Note: the PDK is modified. The flow below ran on IHP SG13G2 with a modified .lib file, in which the cells' delays, pin capacitances and power were randomly rescaled. The results are therefore not those of the original IHP SG13G2. The other PDK files (.lef, .gds, wire RC) are unchanged.

### src/rtl/multi_change_detect.sv
// multi_change_detect: debounces NCH sampled code channels, commits stable
// values and reports masked commits one at a time over a valid/ack handshake.
module multi_change_detect #(
    parameter int                NCH           = 2,
    parameter int                W             = 3,
    parameter int                STABLE_CYCLES = 3,
    parameter logic [(2**W)-1:0] TRIG_MASK     = 8'b0000_1110,
    parameter int                CW            = (NCH > 1) ? $clog2(NCH) : 1
) (
    input  logic             clk,
    input  logic             reset,
    input  logic             data_set_done,
    input  logic [NCH*W-1:0] ch_value,
    input  logic             ack,
    output logic             detect,
    output logic             evt_valid,
    output logic [CW-1:0]    evt_ch,
    output logic [W-1:0]     evt_code,
    output logic [NCH*W-1:0] s_value,
    output logic [NCH-1:0]   overflow
);

    localparam int              CNTW    = $clog2(STABLE_CYCLES + 1);
    localparam logic [CNTW-1:0] CNT_MAX = CNTW'(STABLE_CYCLES);

    typedef enum logic {
        IDLE,
        REPORT
    } state_t;

    state_t state_q, state_d;

    logic [NCH-1:0][W-1:0]    ch_val;
    logic [NCH-1:0][W-1:0]    committed_q, committed_d;
    logic [NCH-1:0][W-1:0]    cand_q, cand_d;
    logic [NCH-1:0][CNTW-1:0] cnt_q, cnt_d;
    logic [NCH-1:0]           pending_q, pending_d;
    logic [NCH-1:0]           overflow_q, overflow_d;
    logic [NCH-1:0]           commit_set;
    logic [NCH-1:0]           ack_clr;

    logic                     any_pend;
    logic [CW-1:0]            low_idx;

    logic [CW-1:0]            evt_ch_q, evt_ch_d;
    logic [W-1:0]             evt_code_q, evt_code_d;
    logic                     detect_q, detect_d;

    assign ch_val = ch_value;

    // Per-channel debounce: track candidate, count qualified repeats, commit at threshold.
    always_comb begin
        committed_d = committed_q;
        cand_d      = cand_q;
        cnt_d       = cnt_q;
        commit_set  = '0;
        for (int unsigned c = 0; c < NCH; c++) begin
            if (data_set_done) begin
                if (ch_val[c] == committed_q[c]) begin
                    cnt_d[c] = '0;
                end else begin
                    if (ch_val[c] == cand_q[c]) begin
                        cnt_d[c] = (cnt_q[c] >= CNT_MAX) ? CNT_MAX : cnt_q[c] + CNTW'(1);
                    end else begin
                        cand_d[c] = ch_val[c];
                        cnt_d[c]  = CNTW'(1);
                    end
                    // The post-update count decides the commit on this same edge.
                    if (cnt_d[c] == CNT_MAX) begin
                        committed_d[c] = ch_val[c];
                        cnt_d[c]       = '0;
                        commit_set[c]  = TRIG_MASK[ch_val[c]];
                    end
                end
            end
        end
    end

    // Pending bookkeeping: ack clears the reported channel, a new commit wins over the clear.
    always_comb begin
        ack_clr = '0;
        for (int unsigned c = 0; c < NCH; c++) begin
            ack_clr[c] = (state_q == REPORT) && ack && (evt_ch_q == CW'(c));
        end
        pending_d  = (pending_q & ~ack_clr) | commit_set;
        overflow_d = overflow_q | (commit_set & pending_q & ~ack_clr);
    end

    // Fixed-priority pick of the lowest pending channel.
    always_comb begin
        any_pend = 1'b0;
        low_idx  = '0;
        for (int unsigned c = 0; c < NCH; c++) begin
            if (pending_q[c] && !any_pend) begin
                any_pend = 1'b1;
                low_idx  = CW'(c);
            end
        end
    end

    // Report FSM next-state and latched event fields.
    always_comb begin
        state_d    = state_q;
        evt_ch_d   = evt_ch_q;
        evt_code_d = evt_code_q;
        detect_d   = 1'b0;
        unique case (state_q)
            IDLE: begin
                if (any_pend) begin
                    state_d    = REPORT;
                    evt_ch_d   = low_idx;
                    evt_code_d = committed_q[low_idx];
                    detect_d   = 1'b1;
                end
            end
            REPORT: begin
                if (ack) begin
                    state_d = IDLE;
                end
            end
            default: state_d = IDLE;
        endcase
    end

    // Channel state registers.
    always_ff @(posedge clk or posedge reset) begin
        if (reset) begin
            committed_q <= '0;
            cand_q      <= '0;
            cnt_q       <= '0;
            pending_q   <= '0;
            overflow_q  <= '0;
        end else begin
            committed_q <= committed_d;
            cand_q      <= cand_d;
            cnt_q       <= cnt_d;
            pending_q   <= pending_d;
            overflow_q  <= overflow_d;
        end
    end

    // FSM state register and registered event outputs.
    always_ff @(posedge clk or posedge reset) begin
        if (reset) begin
            state_q    <= IDLE;
            evt_ch_q   <= '0;
            evt_code_q <= '0;
            detect_q   <= 1'b0;
        end else begin
            state_q    <= state_d;
            evt_ch_q   <= evt_ch_d;
            evt_code_q <= evt_code_d;
            detect_q   <= detect_d;
        end
    end

    assign evt_valid = (state_q == REPORT);
    assign detect    = detect_q;
    assign evt_ch    = evt_ch_q;
    assign evt_code  = evt_code_q;
    assign s_value   = committed_q;
    assign overflow  = overflow_q;

endmodule
### config.mk
export PLATFORM = ihp-sg13g2
export DESIGN_NAME = multi_change_detect
export DESIGN_NICKNAME = d
export VERILOG_FILES = /design/src/rtl/multi_change_detect.sv
export SDC_FILE = /design/constraint.sdc
export NUM_CORES = 1
export LEC_CHECK = 0
export BUFFER_PORTS_ARGS = -buffer_cell sg13g2_buf_2
export CAP_MARGIN = 20
export CORE_UTILIZATION = 39
export DETAILED_ROUTE_END_ITERATION = 8
export GPL_TIMING_DRIVEN = 1
export LIB_FILES = /design/modified/sg13g2_stdcell_typ_1p20V_25C.lib
export SLEW_MARGIN = 40
export SYNTH_ARGS = -nofsm -noshare
export SYNTH_HDL_FRONTEND = slang
export SYNTH_SLANG_ARGS = --single-unit
### constraint.sdc
create_clock -name clk -period 2 [get_ports clk]
set_input_delay 0.2 -clock clk [delete_from_list [all_inputs] [get_ports clk]]
set_output_delay 0.2 -clock clk [all_outputs]
set_load 0.02 [all_outputs]
### ihp-sg13g2_excerpts/config.mk
# Excerpt of ihp-sg13g2/config.mk
# A value set with ?= is a default, which the design's own settings replace.
export DONT_USE_CELLS += \
sg13g2_lgcp_1 \
sg13g2_sighold \
sg13g2_slgcp_1 \
sg13g2_dfrbp_2
export MIN_ROUTING_LAYER    ?= Metal2
export MAX_ROUTING_LAYER    ?= Metal5
### ihp-sg13g2_excerpts/tech.lef
# Excerpt of ihp-sg13g2/lef/sg13g2_tech.lef
LAYER Metal2
  TYPE ROUTING ;
  DIRECTION VERTICAL ;
  PITCH 0.48 ;
  WIDTH 0.20 ;
END Metal2
LAYER Metal3
  TYPE ROUTING ;
  DIRECTION HORIZONTAL ;
  PITCH 0.42 ;
  WIDTH 0.20 ;
END Metal3
LAYER Metal4
  TYPE ROUTING ;
  DIRECTION VERTICAL ;
  PITCH 0.48 ;
  WIDTH 0.20 ;
END Metal4
LAYER Metal5
  TYPE ROUTING ;
  DIRECTION HORIZONTAL ;
  PITCH 0.42 ;
  WIDTH 0.20 ;
END Metal5
# Excerpt of ihp-sg13g2/lef/sg13g2_stdcell.lef
SITE CoreSite
  CLASS CORE ;
  SIZE 0.48 BY 3.78 ;
END CoreSite
### ihp-sg13g2_excerpts/setRC.tcl
# Excerpt of ihp-sg13g2/setRC.tcl
# Resistance in kohm and capacitance in pF, per um of wire. Final timing uses extracted values instead.
set_layer_rc -layer Metal2 -resistance 2.53519E-03 -capacitance 1.69121E-04
set_layer_rc -layer Metal3 -resistance 1.54329E-03 -capacitance 1.82832E-04
set_layer_rc -layer Metal4 -resistance 6.31424E-04 -capacitance 1.66454E-04
set_layer_rc -layer Metal5 -resistance 6.84051E-04 -capacitance 8.57431E-05
set_wire_rc -signal -resistance 2.07259E-03 -capacitance 1.73072E-04
set_wire_rc -clock -resistance 2.48603E-03 -capacitance 1.44812E-04
### ihp-sg13g2_excerpts/modified/cells.lib
/* modified .lib (not the original values) */
/* Excerpt of the modified library that the flow read. Cells: for some kinds of gate, the type with
   the most total area after synthesis of the first run. Some cells of the worst setup path after
   layout of the first run are included. Delay tables are given for some arcs of that path, cut to
   the rows and columns near its slews and loads. Where several tables fit an arc's edges, the
   slowest sets its delay; tables that set no delay on this path are left out. The other tables are
   samples, cut to their first index points. Everything else is left out. */
/* /design/modified/sg13g2_stdcell_typ_1p20V_25C.lib (modified) */
library (sg13g2_stdcell_typ_1p20V_25C) {
  delay_model : table_lookup;
  capacitive_load_unit (1,pf);
  leakage_power_unit : "1pW";
  time_unit : "1ns";
  voltage_unit : "1V";
  input_threshold_pct_fall : 50;
  input_threshold_pct_rise : 50;
  nom_voltage : 1.2;
  output_threshold_pct_fall : 50;
  output_threshold_pct_rise : 50;
  slew_lower_threshold_pct_fall : 20;
  slew_lower_threshold_pct_rise : 20;
  slew_upper_threshold_pct_fall : 80;
  slew_upper_threshold_pct_rise : 80;
  power_lut_template (POWER_7x7ds1) {
    variable_1 : input_transition_time;
    variable_2 : total_output_net_capacitance;
  }
  lu_table_template (TIMING_DELAY_7x7ds1) {
    variable_1 : input_net_transition;
    variable_2 : total_output_net_capacitance;
  }
  power_lut_template (passive_POWER_7x1ds1) {
    variable_1 : input_transition_time;
  }
  cell (sg13g2_a22oi_1) {
    area : 10.8486;
    cell_leakage_power : 198.577;
    pin (Y) {
      direction : "output";
      function : "!((A1*A2)+(B1*B2))";
      timing () {
        related_pin : "A1";
        timing_sense : negative_unate;
        timing_type : combinational;
        cell_rise (TIMING_DELAY_7x7ds1) {
          index_1 ("0.0186, 0.0966");
          index_2 ("0.001, 0.0234, 0.039");
          values ( \
            "0.0529938, 0.181839, 0.270226", \
            "0.0803874, 0.214479, 0.303232" \
          );
        }
      }
    }
    pin (A1) {
      direction : "input";
      capacitance : 0.00276221;
      rise_capacitance : 0.00274171;
      fall_capacitance : 0.00278272;
    }
    pin (A2) {
      direction : "input";
      capacitance : 0.00275516;
      rise_capacitance : 0.00280088;
      fall_capacitance : 0.00270945;
    }
    pin (B1) {
      direction : "input";
      capacitance : 0.0027037;
      rise_capacitance : 0.00282579;
      fall_capacitance : 0.00258162;
    }
    pin (B2) {
      direction : "input";
      capacitance : 0.0026837;
      rise_capacitance : 0.00274012;
      fall_capacitance : 0.00262728;
    }
  }
  cell (sg13g2_and3_1) {
    area : 12.7008;
    cell_leakage_power : 136.396;
    pin (X) {
      direction : "output";
      function : "(A*B*C)";
      timing () {
        related_pin : "C";
        timing_sense : positive_unate;
        timing_type : combinational;
        cell_rise (TIMING_DELAY_7x7ds1) {
          index_1 ("0.0186, 0.0966, 0.174");
          index_2 ("0.001, 0.0234, 0.039");
          values ( \
            "0.133856, 0.231821, 0.289159", \
            "0.1716, 0.270414, 0.327625", \
            "0.198613, 0.299322, 0.35686" \
          );
        }
      }
    }
    pin (A) {
      direction : "input";
      capacitance : 0.00233286;
      rise_capacitance : 0.00232631;
      fall_capacitance : 0.0023394;
    }
    pin (B) {
      direction : "input";
      capacitance : 0.00231326;
      rise_capacitance : 0.00235201;
      fall_capacitance : 0.00227451;
    }
    pin (C) {
      direction : "input";
      capacitance : 0.00232068;
      rise_capacitance : 0.00237048;
      fall_capacitance : 0.00227088;
    }
  }
  cell (sg13g2_buf_4) {
    area : 14.5152;
    cell_leakage_power : 391.331;
    pin (X) {
      direction : "output";
      function : "A";
      timing () {
        related_pin : "A";
        timing_sense : positive_unate;
        timing_type : combinational;
        cell_rise (TIMING_DELAY_7x7ds1) {
          index_1 ("0.0186, 0.0966");
          index_2 ("0.001, 0.0936");
          values ( \
            "0.0758231, 0.156725", \
            "0.120441, 0.202609" \
          );
        }
      }
    }
    pin (A) {
      direction : "input";
      capacitance : 0.00414641;
      rise_capacitance : 0.0043223;
      fall_capacitance : 0.00397052;
    }
  }
  cell (sg13g2_dfrbpq_1) {
    area : 48.9888;
    cell_leakage_power : 474.78;
    pin (Q) {
      direction : "output";
      function : "IQ";
      timing () {
        related_pin : "CLK";
        timing_sense : non_unate;
        timing_type : rising_edge;
        cell_rise (TIMING_DELAY_7x7ds1) {
          index_1 ("0.0186, 0.0966");
          index_2 ("0.001, 0.0234");
          values ( \
            "0.121923, 0.172814", \
            "0.151229, 0.202568" \
          );
        }
      }
    }
    pin (CLK) {
      direction : "input";
      capacitance : 0.00304665;
      rise_capacitance : 0.00326629;
      fall_capacitance : 0.0027904;
      internal_power () {
        rise_power (passive_POWER_7x1ds1) {
          index_1 ("0.0186, 0.0966");
          values ( \
            "0.00916884, 0.00884821" \
          );
        }
      }
    }
    pin (D) {
      direction : "input";
      capacitance : 0.00156158;
      rise_capacitance : 0.00155048;
      fall_capacitance : 0.00157269;
    }
    pin (RESET_B) {
      direction : "input";
      capacitance : 0.00559533;
      rise_capacitance : 0.00560625;
      fall_capacitance : 0.00558622;
    }
    ff (IQ,IQN) {
      clear : "RESET_B'";
      clocked_on : "CLK";
      next_state : "D";
    }
  }
  cell (sg13g2_inv_1) {
    area : 5.4432;
    cell_leakage_power : 91.3546;
    pin (Y) {
      direction : "output";
      function : "!(A)";
      timing () {
        related_pin : "A";
        timing_sense : negative_unate;
        timing_type : combinational;
        cell_rise (TIMING_DELAY_7x7ds1) {
          index_1 ("0.0186, 0.0966");
          index_2 ("0.001, 0.0234");
          values ( \
            "0.0215929, 0.0891417", \
            "0.0418251, 0.133748" \
          );
        }
      }
    }
    pin (A) {
      direction : "input";
      capacitance : 0.00260938;
      rise_capacitance : 0.00265647;
      fall_capacitance : 0.0025623;
    }
  }
  cell (sg13g2_mux2_1) {
    area : 18.144;
    cell_leakage_power : 238.949;
    pin (X) {
      direction : "output";
      function : "(!S*A0)+(S*A1)";
      timing () {
        related_pin : "S";
        timing_sense : negative_unate;
        timing_type : combinational;
        when : "(A0 * !A1)";
        cell_rise (TIMING_DELAY_7x7ds1) {
          index_1 ("0.174, 0.3294");
          index_2 ("0.001, 0.0234");
          values ( \
            "0.208575, 0.293838", \
            "0.244731, 0.330073" \
          );
        }
      }
      internal_power () {
        related_pin : "S";
        rise_power (POWER_7x7ds1) {
          index_1 ("0.0186, 0.0966");
          index_2 ("0.001, 0.0234");
          values ( \
            "0.00707988, 0.00737675", \
            "0.00700864, 0.00729045" \
          );
        }
      }
    }
    pin (A0) {
      direction : "input";
      capacitance : 0.00261372;
      rise_capacitance : 0.00265363;
      fall_capacitance : 0.0025738;
    }
    pin (A1) {
      direction : "input";
      capacitance : 0.00271153;
      rise_capacitance : 0.00275129;
      fall_capacitance : 0.00267178;
    }
    pin (S) {
      direction : "input";
      capacitance : 0.00474729;
      rise_capacitance : 0.00479079;
      fall_capacitance : 0.00470379;
    }
  }
  cell (sg13g2_nand2b_1) {
    area : 9.072;
    cell_leakage_power : 171.062;
    pin (Y) {
      direction : "output";
      function : "!(!A_N*B)";
    }
    pin (A_N) {
      direction : "input";
      capacitance : 0.00286999;
      rise_capacitance : 0.00290829;
      fall_capacitance : 0.00283169;
    }
    pin (B) {
      direction : "input";
      capacitance : 0.00387247;
      rise_capacitance : 0.00402395;
      fall_capacitance : 0.00372101;
    }
  }
  cell (sg13g2_nand4_1) {
    area : 10.8864;
    pin (Y) {
      direction : "output";
      function : "!(A*B*C*D)";
      timing () {
        related_pin : "D";
        timing_sense : negative_unate;
        timing_type : combinational;
        cell_fall (TIMING_DELAY_7x7ds1) {
          index_1 ("0.0186, 0.0966");
          index_2 ("0.0234, 0.039");
          values ( \
            "0.266108, 0.391108", \
            "0.295785, 0.421153" \
          );
        }
      }
    }
    pin (A) {
      direction : "input";
      capacitance : 0.00367492;
      rise_capacitance : 0.00371516;
      fall_capacitance : 0.00363466;
    }
    pin (B) {
      direction : "input";
      capacitance : 0.00385324;
      rise_capacitance : 0.00397693;
      fall_capacitance : 0.00372952;
    }
    pin (C) {
      direction : "input";
      capacitance : 0.00387721;
      rise_capacitance : 0.00401718;
      fall_capacitance : 0.00373724;
    }
    pin (D) {
      direction : "input";
      capacitance : 0.00383916;
      rise_capacitance : 0.00399523;
      fall_capacitance : 0.0036831;
    }
  }
  cell (sg13g2_nor2_1) {
    area : 7.2576;
    cell_leakage_power : 145.945;
    pin (Y) {
      direction : "output";
      function : "!(A+B)";
      timing () {
        related_pin : "A";
        timing_sense : negative_unate;
        timing_type : combinational;
        cell_rise (TIMING_DELAY_7x7ds1) {
          index_1 ("0.0186, 0.0966, 0.174");
          index_2 ("0.001, 0.0234, 0.039");
          values ( \
            "0.0377531, 0.155625, 0.236426", \
            "0.0590495, 0.183636, 0.264709", \
            "0.0706212, 0.208076, 0.290183" \
          );
        }
      }
    }
    pin (A) {
      direction : "input";
      capacitance : 0.00334475;
      rise_capacitance : 0.0033134;
      fall_capacitance : 0.0033761;
    }
    pin (B) {
      direction : "input";
      capacitance : 0.00321097;
      rise_capacitance : 0.00329205;
      fall_capacitance : 0.00312987;
    }
  }
  cell (sg13g2_o21ai_1) {
    area : 9.072;
    cell_leakage_power : 120.308;
    pin (Y) {
      direction : "output";
      function : "!((A1+A2)*B1)";
      timing () {
        related_pin : "A1";
        timing_sense : negative_unate;
        timing_type : combinational;
        cell_rise (TIMING_DELAY_7x7ds1) {
          index_1 ("0.0186, 0.0966");
          index_2 ("0.001, 0.0234, 0.039");
          values ( \
            "0.0501311, 0.16772, 0.248238", \
            "0.0715112, 0.192024, 0.272754" \
          );
        }
      }
      internal_power () {
        related_pin : "B1";
        rise_power (POWER_7x7ds1) {
          index_1 ("0.0186, 0.0966, 0.174");
          index_2 ("0.001, 0.0234, 0.039");
          values ( \
            "0.00207137, 0.00269951, 0.00269018", \
            "0.00188378, 0.00241082, 0.00245849", \
            "0.00206514, 0.0022339, 0.00240067" \
          );
        }
      }
    }
    pin (A1) {
      direction : "input";
      capacitance : 0.00340527;
      rise_capacitance : 0.00349882;
      fall_capacitance : 0.00331171;
    }
    pin (A2) {
      direction : "input";
      capacitance : 0.00337401;
      rise_capacitance : 0.00356282;
      fall_capacitance : 0.0031852;
    }
    pin (B1) {
      direction : "input";
      capacitance : 0.00324173;
      rise_capacitance : 0.00333262;
      fall_capacitance : 0.00315084;
    }
  }
  cell (sg13g2_or2_1) {
    area : 9.072;
    cell_leakage_power : 109.15;
    pin (X) {
      direction : "output";
      function : "(A+B)";
      timing () {
        related_pin : "A";
        timing_sense : positive_unate;
        timing_type : combinational;
        cell_rise (TIMING_DELAY_7x7ds1) {
          index_1 ("0.0186, 0.0966, 0.174");
          index_2 ("0.001, 0.0234");
          values ( \
            "0.060876, 0.132128", \
            "0.101013, 0.17283", \
            "0.126897, 0.199653" \
          );
        }
      }
    }
    pin (A) {
      direction : "input";
      capacitance : 0.00313531;
      rise_capacitance : 0.00312331;
      fall_capacitance : 0.0031473;
    }
    pin (B) {
      direction : "input";
      capacitance : 0.00291734;
      rise_capacitance : 0.00298318;
      fall_capacitance : 0.00285149;
    }
  }
  cell (sg13g2_xnor2_1) {
    area : 14.5152;
    cell_leakage_power : 241.511;
    pin (Y) {
      direction : "output";
      function : "!(A^B)";
      timing () {
        related_pin : "B";
        timing_sense : positive_unate;
        timing_type : combinational;
        when : "A";
        cell_rise (TIMING_DELAY_7x7ds1) {
          index_1 ("0.0186, 0.0966");
          index_2 ("0.001, 0.0234");
          values ( \
            "0.0789634, 0.156479", \
            "0.116384, 0.195648" \
          );
        }
      }
    }
    pin (A) {
      direction : "input";
      capacitance : 0.00584666;
      rise_capacitance : 0.00588118;
      fall_capacitance : 0.00581214;
    }
    pin (B) {
      direction : "input";
      capacitance : 0.00529184;
      rise_capacitance : 0.00531399;
      fall_capacitance : 0.00526969;
    }
  }
}
The following results are with the modified .lib, not the original.
# --- Word level (Yosys, flattened, before mapping) ---
# Memories as Yosys holds them, arrays and structs flattened.
# Cells that the tools add are included.
op_classes:
  n_mul: 0
  n_bitwise: 12
  n_addsub: 2
  n_eq_ne: 6
  magnitude_cmp: 5
  reduce_logical: 10
  div: 0
  mux: 29
  shifts: 0
ops:
  columns: ["cell", "count"]
  rows:
  - ["$mux W2", 12]
  - ["$mux W1", 14]
  - ["$eq A3 B3 Y1", 4]
  - ["$reduce_and A3 Y1", 4]
  - ["$lt A3 B4 Y1 const B", 2]
  - ["$and A2 B2 Y2", 3]
  - ["$mux W3", 2]
  - ["$not A1 Y1", 6]
  - ["$add A2 B1 Y2 const B", 2]
  - ["$eq A2 B2 Y1 const B", 2]
  - ["$ge A2 B2 Y1 const B", 2]
  - ["$logic_and A1 B1 Y1", 4]
  - ["$or A2 B2 Y2", 2]
  - ["$lt A1 B2 Y1 const B", 1]
  - ["$not A2 Y2", 1]
  - ["$pmux W1 S2", 1]
  - ["$reduce_and A2 Y1", 1]
  - ["$logic_not A1 Y1", 1]
totals:
  romBits: 16
  mem_count: 2
  ff_bits: 26
  latchBits: 0
  in_bits: 10
  elab_cells: 78
  ramBits: 0
memory_table:
  columns: ["name", "depth", "width", "rd", "rd_clocked_by_memory_dff", "wr", "line_no", "source"]
  rows:
  - ["(name not given)", 8, 1, 1, 0, 0, "72", "commit_set[c] = TRIG_MASK[ch_val[c]];"]
  - ["(name not given)", 8, 1, 1, 0, 0, "72", null]

# --- Depth between registers and ports, before layout ---
# Gate-level depths: netlist of the first run.
logic_depth:
  ltp_word: 12
  mapped_depth: 5
  mapped_depth_nobuf: 4

# --- Least setup slack after synthesis of the first run ---
# No wires, ideal clock.
synth_timing:
  path_kind: "input to register"
  from: "input ch_value[1]"
  to: "register committed_q, in the netlist s_value[0]"
  path_slack_ps: 939
  path_stages: 4
  required_ps: 1905
  arrival_time_ps: 967
  cell_sequence: "xnor2_1 -> and3_1 -> nand4_1 -> mux2_1"
synth_between:
  elab_chain_cells: 6
  word_cells_on_any_way: 8
  classes_between: "eq/ne: 3; mux: 3; bitwise: 1; reduce/logical: 1"
synth_rtl:
  columns: ["item", "line_no", "source"]
  rows:
  - ["start: declaration", "13", "input logic [NCH*W-1:0] ch_value,"]
  - ["$eq A3 B3 Y1", "62", "if (ch_val[c] == cand_q[c]) begin"]
  - ["$mux W2", "62", null]
  - ["$mux W2", "59", "if (ch_val[c] == committed_q[c]) begin"]
  - ["$mux W2", "58", "if (data_set_done) begin"]
  - ["$eq A2 B2 Y1", "69", "if (cnt_d[c] == CNT_MAX) begin"]
  - ["$reduce_and A3 Y1 (no source line) (*)", null, null]
  - ["end signal: assignment", "134", "committed_q <= committed_d;"]
  - ["end: declaration", "34", "logic [NCH-1:0][W-1:0] committed_q, committed_d;"]
# Every way passes the cells marked *; elsewhere a longest branch is shown, timed or not. The select of a mux whose other input is x is not followed.
# A chain may end at the register's enable or synchronous reset.

# --- Worst setup path after layout of the first run ---
layout_timing:
  from: "register cand_q[1] (netlist name)"
  to: "register committed_q, in the netlist s_value[0]"
layout_between:
  elab_chain_cells: 6
layout_rtl:
  columns: ["item", "line_no", "source"]
  rows:
  - ["start: declaration", "35", "logic [NCH-1:0][W-1:0] cand_q, cand_d;"]
  - ["start signal: assignment", "135", "cand_q <= cand_d;"]
  - ["$eq A3 B3 Y1", "62", null]
  - ["$mux W2", "62", null]
  - ["$mux W2", "59", null]
  - ["$mux W2", "58", null]
  - ["$eq A2 B2 Y1", "69", null]
  - ["$reduce_and A3 Y1 (no source line)", null, null]
# Every way passes these cells. The select of a mux whose other input is x is not followed.

# --- Cells and area after synthesis of the first run, for the excerpt's cell types ---
synth_cells_by_type:
  columns: ["cell", "count", "area_um2"]
  rows:
  - ["dfrbpq_1", 26, 1273.7]
  - ["mux2_1", 11, 199.6]
  - ["o21ai_1", 15, 136.1]
  - ["xnor2_1", 9, 130.6]
  - ["a22oi_1", 5, 54.2]
  - ["nor2_1", 7, 50.8]
  - ["inv_1", 9, 49.0]
  - ["nand2b_1", 5, 45.4]
  - ["nand4_1", 3, 32.7]
  - ["or2_1", 2, 18.1]
  - ["buf_4", 1, 14.5]
  - ["and3_1", 1, 12.7]
  - ["types not in the excerpt (10)", 19, 203.2]
  - ["all cells", 113, 2220.6]

# --- Slew, load and delay along the final worst setup path of the first run ---
# Extracted parasitics: loads include the wires, and delays are computed at the effective capacitance, not at the whole load.
layout_launch:
  path_kind: "register to register"
  launch_clk_at_ns: 0.2132
layout_path_arcs:
  columns: ["cell", "pins", "edge_in_out", "wire_delay_in_ns", "input_slew_ns", "load_pF", "cell_delay_ns"]
  rows:
  - ["dfrbpq_1", "CLK -> Q", "rise -> rise", 0.0000, 0.0547, 0.0094, 0.1547]
  - ["xnor2_1", "B -> Y", "rise -> rise", 0.0001, 0.0373, 0.0071, 0.1092]
  - ["and3_1", "C -> X", "rise -> rise", 0.0000, 0.1064, 0.0048, 0.1919]
  - ["nand4_1", "D -> Y", "rise -> fall", 0.0000, 0.0503, 0.0273, 0.3093]
  - ["mux2_1", "S -> X", "fall -> rise", 0.0004, 0.3288, 0.0026, 0.2507]
layout_path_end:
  arrival_time_ns: 1.2294
  required_ns: 2.1162
  path_slack_ns: 0.8869

The following results are with the modified .lib, not the original.
==> results of run 1 <==
[cell families after synthesis]
logic type             Yosys count  share of synthesized area [%]
AO/OA/AOI/OAI                   23                           9.80
XOR/XNOR                        12                           7.84
buffers and inverters           11                           3.19
flip-flops                      26                           57.4
multiplexers                    12                           9.89
AND/OR/NAND/NOR                 29                           11.9
[placed cells by master, fill, tap and decap left out, types with 2 or more instances in the layout]
cell type	n
a21oi_1	3
a22oi_1	5
buf_1	6
buf_2	25
buf_4	5
dfrbpq_1	26
inv_1	9
mux2_1	11
nand2_1	3
nand2b_1	5
nand3_1	3
nand4_1	3
nor2_1	7
nor3_1	2
o21ai_1	15
or2_1	2
xnor2_1	9
xor2_1	3
[path summary, 6_finish.rpt]
kind / from / to
max: cand_q[1] / s_value[0]
min: ack / evt_valid
max reg2reg: cand_q[1] / s_value[0]
min reg2reg: overflow[1] / overflow[1]
max in group asynchronous: reset / evt_code[0]
min in group asynchronous: reset / cand_q[1]
[power breakdown]
group	switching, mW	internal, mW	total, mW
clock network	0.111	0.131	0.243
logic	0.168	0.142	0.311
registers	0.0715	0.716	0.788
[cell type report]
class,instances,area (um^2),share of cell area [%]
timing repair buffer,29,252,9.92
multi-input combinational,76,876,34.5
clock buffer,7,90.7,3.57
inverter,9,49.0,1.93
sequential,26,1270,50.1
[routing by layer]
metal	wire, um	track usage, %	part of all wire, %
Metal2	2020	11.8	58
Metal3	1380	6.04	40
Metal4	69	0	2.0
Metal5	0	0	0
[state kept, by name, indices dropped and copies added (netlist names)]
| register | count |
|---|---|
| cand_q | 6 |
| cnt_q | 4 |
| detect | 1 |
| evt_ch | 1 |
| evt_code | 3 |
| evt_valid | 1 |
| overflow | 2 |
| pending_q | 2 |
| s_value | 6 |
[cells in the mapped netlist (all sizes together)]
library cell  instances  area, um^2
and3                  1        12.7
mux2                 12         220
xor2                  3        43.5
nor2b                 1        9.07
nand3b                1        12.7
a22oi                 5        54.2
o21ai                15         136
xnor2                 9         131
nor2                  7        50.8
or2                   2        18.1
nor3                  3        34.5
buf                   2        21.8
dfrbpq               26        1270
nand3                 3        27.2
nand2b                5        45.4
a21oi                 3        27.2
inv                   9        49.0
nand4                 3        32.7
nand2                 3        21.8
[worst reg2reg max path: stages (launching register included)]
cell	delay (ns)
dfrbpq_1	0.15
xnor2_1	0.11
and3_1	0.19
nand4_1	0.31
mux2_1	0.25
[stage by stage]
stage               instance area [um^2]  total power [mW]  hold WS [ns]
detailed placement                  2450              1.11         0.218
finish                              2540              1.34         0.126
global route                        2540              1.41         0.118
global placement                    2450              1.09         0.220
CTS                                 2540              1.35         0.120
floorplan                           2220             0.978         0.221
==> flow_summary.json, run 1 <==
{
  "status": "finished, final reports clean",
  "dr.pass1.iters": 4,
  "n_fill_cell": 331,
  "syn-instance-count": 113,
  "setup_slack_ns": 0.887,
  "gp_congestion": 0.455,
  "setup_viol": 0,
  "finalSetupTns_ns": 0,
  "dp_hpwl_um": 2740,
  "maxSlewViolCount": 0,
  "track_usage_pct": 4.28,
  "grt_first_pass_wirelength_um": 5580,
  "period_needed_ns": 1.11,
  "netlist_area_um2": 2220,
  "finalCritPeriodShare_pct": 55.7,
  "areaGrowthSynthToFinish_pct": 14.5,
  "die_h_um": 110,
  "cp_num_cells": 4,
  "clockRootBuffer": "buf_4",
  "worstRegToRegCells": 4,
  "cap_violations": 0,
  "cpPeakStageDelay_ns": 0.31,
  "die_x_um": 110,
  "crit_path_cell_trace": "xnor2_1, and3_1, nand4_1, mux2_1",
  "fin_nets": 157,
  "criticalPathCategory": "flop to flop",
  "core_um2": 5380,
  "fmax_ghz": 0.898,
  "worst-path-buf-inv": 0,
  "yosys.cell_types.count": 22,
  "die-area_um2": 12200,
  "synth_area_per_cell_um2": 19.7,
  "initial_utilization_pct": 41.3,
  "routed_wl_um": 3480,
  "instances_no_fill": 147,
  "worstHoldPathType": "input port to flop",
  "worstPathMaxFanout": 5,
  "clkTransAtPathRegs_ns": 0.05,
  "grt_pass1_vias": 898,
  "relSlewSlack_pct": 86.9,
  "cts_resized": 0,
  "ant_nets": 0,
  "hold_viol": 0,
  "worstSetupEndpointType": "flop",
  "cp.arrival_ns": 1.23,
  "numPortBuffers": 23,
  "cts.sinks": 26,
  "slowest_stage": "nand4_1",
  "r2r_setup_slack_ns": 0.89,
  "drtIter0Drc": 65,
  "cpLargestDelayFamily": "simple AND/OR/NAND/NOR gates",
  "layout-drive-gt1-share_pct": 21.8,
  "startpoint_type": "flop",
  "ys_seq_elements": 26,
  "post-cts-setup-buffers": 0,
  "tightest_slew_ns": 0.329,
  "antenna_found_initial": 0,
  "clockBufferDepth": 2,
  "viasPerCell": 5.84,
  "numCtsBuffers": 5,
  "grt_max_degree": 9,
  "p_per_area_nw_per_um2": 528,
  "holdPathStages": 2,
  "post-route-util_pct": 47.3,
  "p_leak_nw": 266,
  "drc": 0,
  "synth-seq-area-share_pct": 57.4,
  "dp_cells": 140,
  "clk-insertion-delay-late_ns": 0.21,
  "rows": 19,
  "fin_skew_ns": 0.00704,
  "cts_hold_buf": 0,
  "irDropWorstVdd_uv": 3610,
  "cts.htree.levels": 2,
  "routedWlPerCell_um": 23.6,
  "grt_overflow": 0,
  "synthesis.nets": 123,
  "diodes": 0,
  "required_ns": 2.12,
  "ioPinCount": 24,
  "ys_warn_count": 1,
  "place_ws_ns": 0.728,
  "vias": 859,
  "drv_fanout": 0,
  "tritoncts": "built",
  "rsz0062_at_grt": "no",
  "n_tap_cell": 0
}
(Power assumes the default switching activity.)
==> run 2, diff against run 1 <==
==> constraint.sdc (replaced) <==
create_clock -name clk -period 0.9 [get_ports clk]
set_input_delay 0.09 -clock clk [delete_from_list [all_inputs] [get_ports clk]]
set_output_delay 0.09 -clock clk [all_outputs]
set_load 0.02 [all_outputs]
The following results are with the modified .lib, not the original.
==> flow_summary.json, run 2 (synthesized netlist as in run 1, its figures left out) <==
{
  "fin_nets": 187,
  "cts.sinks": 26,
  "routed_wl_um": 3940,
  "dp_hpwl_um": 3100,
  "cp.arrival_ns": 1.06,
  "die-area_um2": 12200,
  "irDropWorstVdd_uv": 8240,
  "grt_pass1_vias": 1033,
  "antenna_found_initial": 0,
  "hold_viol": 0,
  "n_tap_cell": 0,
  "startpoint_type": "flop",
  "setup_slack_ns": -0.0411,
  "violations": "negative setup slack",
  "period_needed_ns": 0.941,
  "ant_nets": 0,
  "initial_utilization_pct": 41.3,
  "routedWlPerCell_um": 22.1,
  "drtIter0Drc": 69,
  "dr.pass1.iters": 4,
  "maxSlewViolCount": 0,
  "final_cell_mix": "30 x buf_2, 29 x buf_1, 19 x dfrbpq_1, 15 x o21ai_1, 11 x mux2_1",
  "numCtsBuffers": 5,
  "vias": 978,
  "place_ws_ns": -0.0715,
  "drc": 0,
  "cts.htree.levels": 2,
  "areaGrowthSynthToFinish_pct": 27.4,
  "grt_overflow": 0,
  "worstSetupEndpointType": "flop",
  "finalSetupTns_ns": -0.217,
  "criticalPathCategory": "flop to flop",
  "core_um2": 5380,
  "finalCritPeriodShare_pct": 105,
  "setup_viol": 9,
  "tightest_slew_ns": 0.266,
  "diodes": 0,
  "numPortBuffers": 23,
  "final_common_cell": "buf_2",
  "ioPinCount": 24,
  "tritoncts": "built",
  "clk-insertion-delay-late_ns": 0.22,
  "cpPeakStageDelay_ns": 0.18,
  "layout-drive-gt1-share_pct": 27.0,
  "die_h_um": 110,
  "track_usage_pct": 4.85,
  "gp_congestion": 0.470,
  "fin_skew_ns": 0.00941,
  "p_per_area_nw_per_um2": 1110,
  "grt_max_degree": 9,
  "clkTransAtPathRegs_ns": 0.06,
  "rows": 19,
  "clockBufferDepth": 2,
  "status": "finished, violations left",
  "worstPathMaxFanout": 4,
  "p_leak_nw": 247,
  "grt_first_pass_wirelength_um": 6400,
  "required_ns": 1.02,
  "fmax_ghz": 1.06,
  "relSlewSlack_pct": 89.4,
  "viasPerCell": 5.49,
  "dpl_cell_area_um2": 2650,
  "slowest_stage": "and3_1",
  "drv_fanout": 0,
  "worstHoldPathType": "input port to flop",
  "final_area_um2": 2830,
  "crit_path_cell_trace": "xnor2_1, and3_1, nand4_1, buf_2, mux2_1",
  "die_x_um": 110,
  "cap_violations": 0,
  "rsz0062_at_grt": "yes",
  "clockRootBuffer": "buf_4"
}
run 2: changes by cell type in the layout (fill, tap and decap cells not counted):
cell,before,now
buf_2,25,30
dlygate4sd3_1,0,1
buf_4,5,6
nand2_2,0,2
nand2_1,3,1
buf_1,6,29
dfrbpq_1,26,19
dfrbpq_2,0,7
buf_8,0,1
run 2: path summary, 6_finish.rpt:
check                       startpoint     endpoint  slack [ns]  cells past startpoint
max                          cand_q[1]   s_value[0]       -0.04                      5
min                        ch_value[0]   s_value[0]        0.11                      2
min reg2reg                overflow[1]  overflow[1]        0.23                      2
min in group asynchronous        reset    cand_q[5]        0.30                      3
max in group asynchronous        reset   s_value[0]        0.47                      3
max reg2reg                  cand_q[1]   s_value[0]       -0.04                      5
run 2: final cells by class:
cell class	count	area [um^2]
fillers	309	2550
repair buffers	59	512
flip-flops and latches	26	1290
inverters	9	49.0
multi-input cells	76	884
clock buffers	8	98.0
run 2: repair_timing:
| action | 4_1_cts | 5_1_grt |
|---|---|---|
| setup endpoints to repair | 14 | 19 |
| gates resized for setup | 5 | 6 |
| endpoints found under the hold margin | 0 | 1 |
| pin swaps | 5 | 5 |
| cloned | 0 | 0 |
| hold buffers | 0 | 1 |
| setup buffers | 4 | 2 |
run 2: critical path: cells and delay by family, from the launching register on:
kind,cells,cell delay (ns)
multiplexers,1,0.17
flip-flops,1,0.16
buffers and inverters,1,0.14
XOR/XNOR,1,0.10
AND/OR/NAND/NOR,2,0.28
run 2: per-layer routing:
layer	wire [um]	part of all wire (%)	vias up	track usage, %
Metal5	4	0.10	-	0
Metal4	43	1.1	2	0
Metal3	1630	41	8	7.42
Metal2	2260	57	420	12.7
Metal1	-	-	548	-
run 2: power breakdown:
part	internal, mW	switching (mW)	total, mW
Sequential	1.60	0.132	1.73
Clock	0.307	0.276	0.584
Combinational	0.390	0.423	0.814
run 2: stage by stage:
stage               utilization [%]  hold WS (ns)  instances  total power, mW
global placement               49.2         0.217        166             2.51
detailed placement             49.2         0.222        166             2.53
finish                         52.6         0.114        178             3.13
floorplan                         -         0.155        113             2.17
CTS                            51.8       0.00715        177             3.14
global route                   52.6         0.106        178             3.30
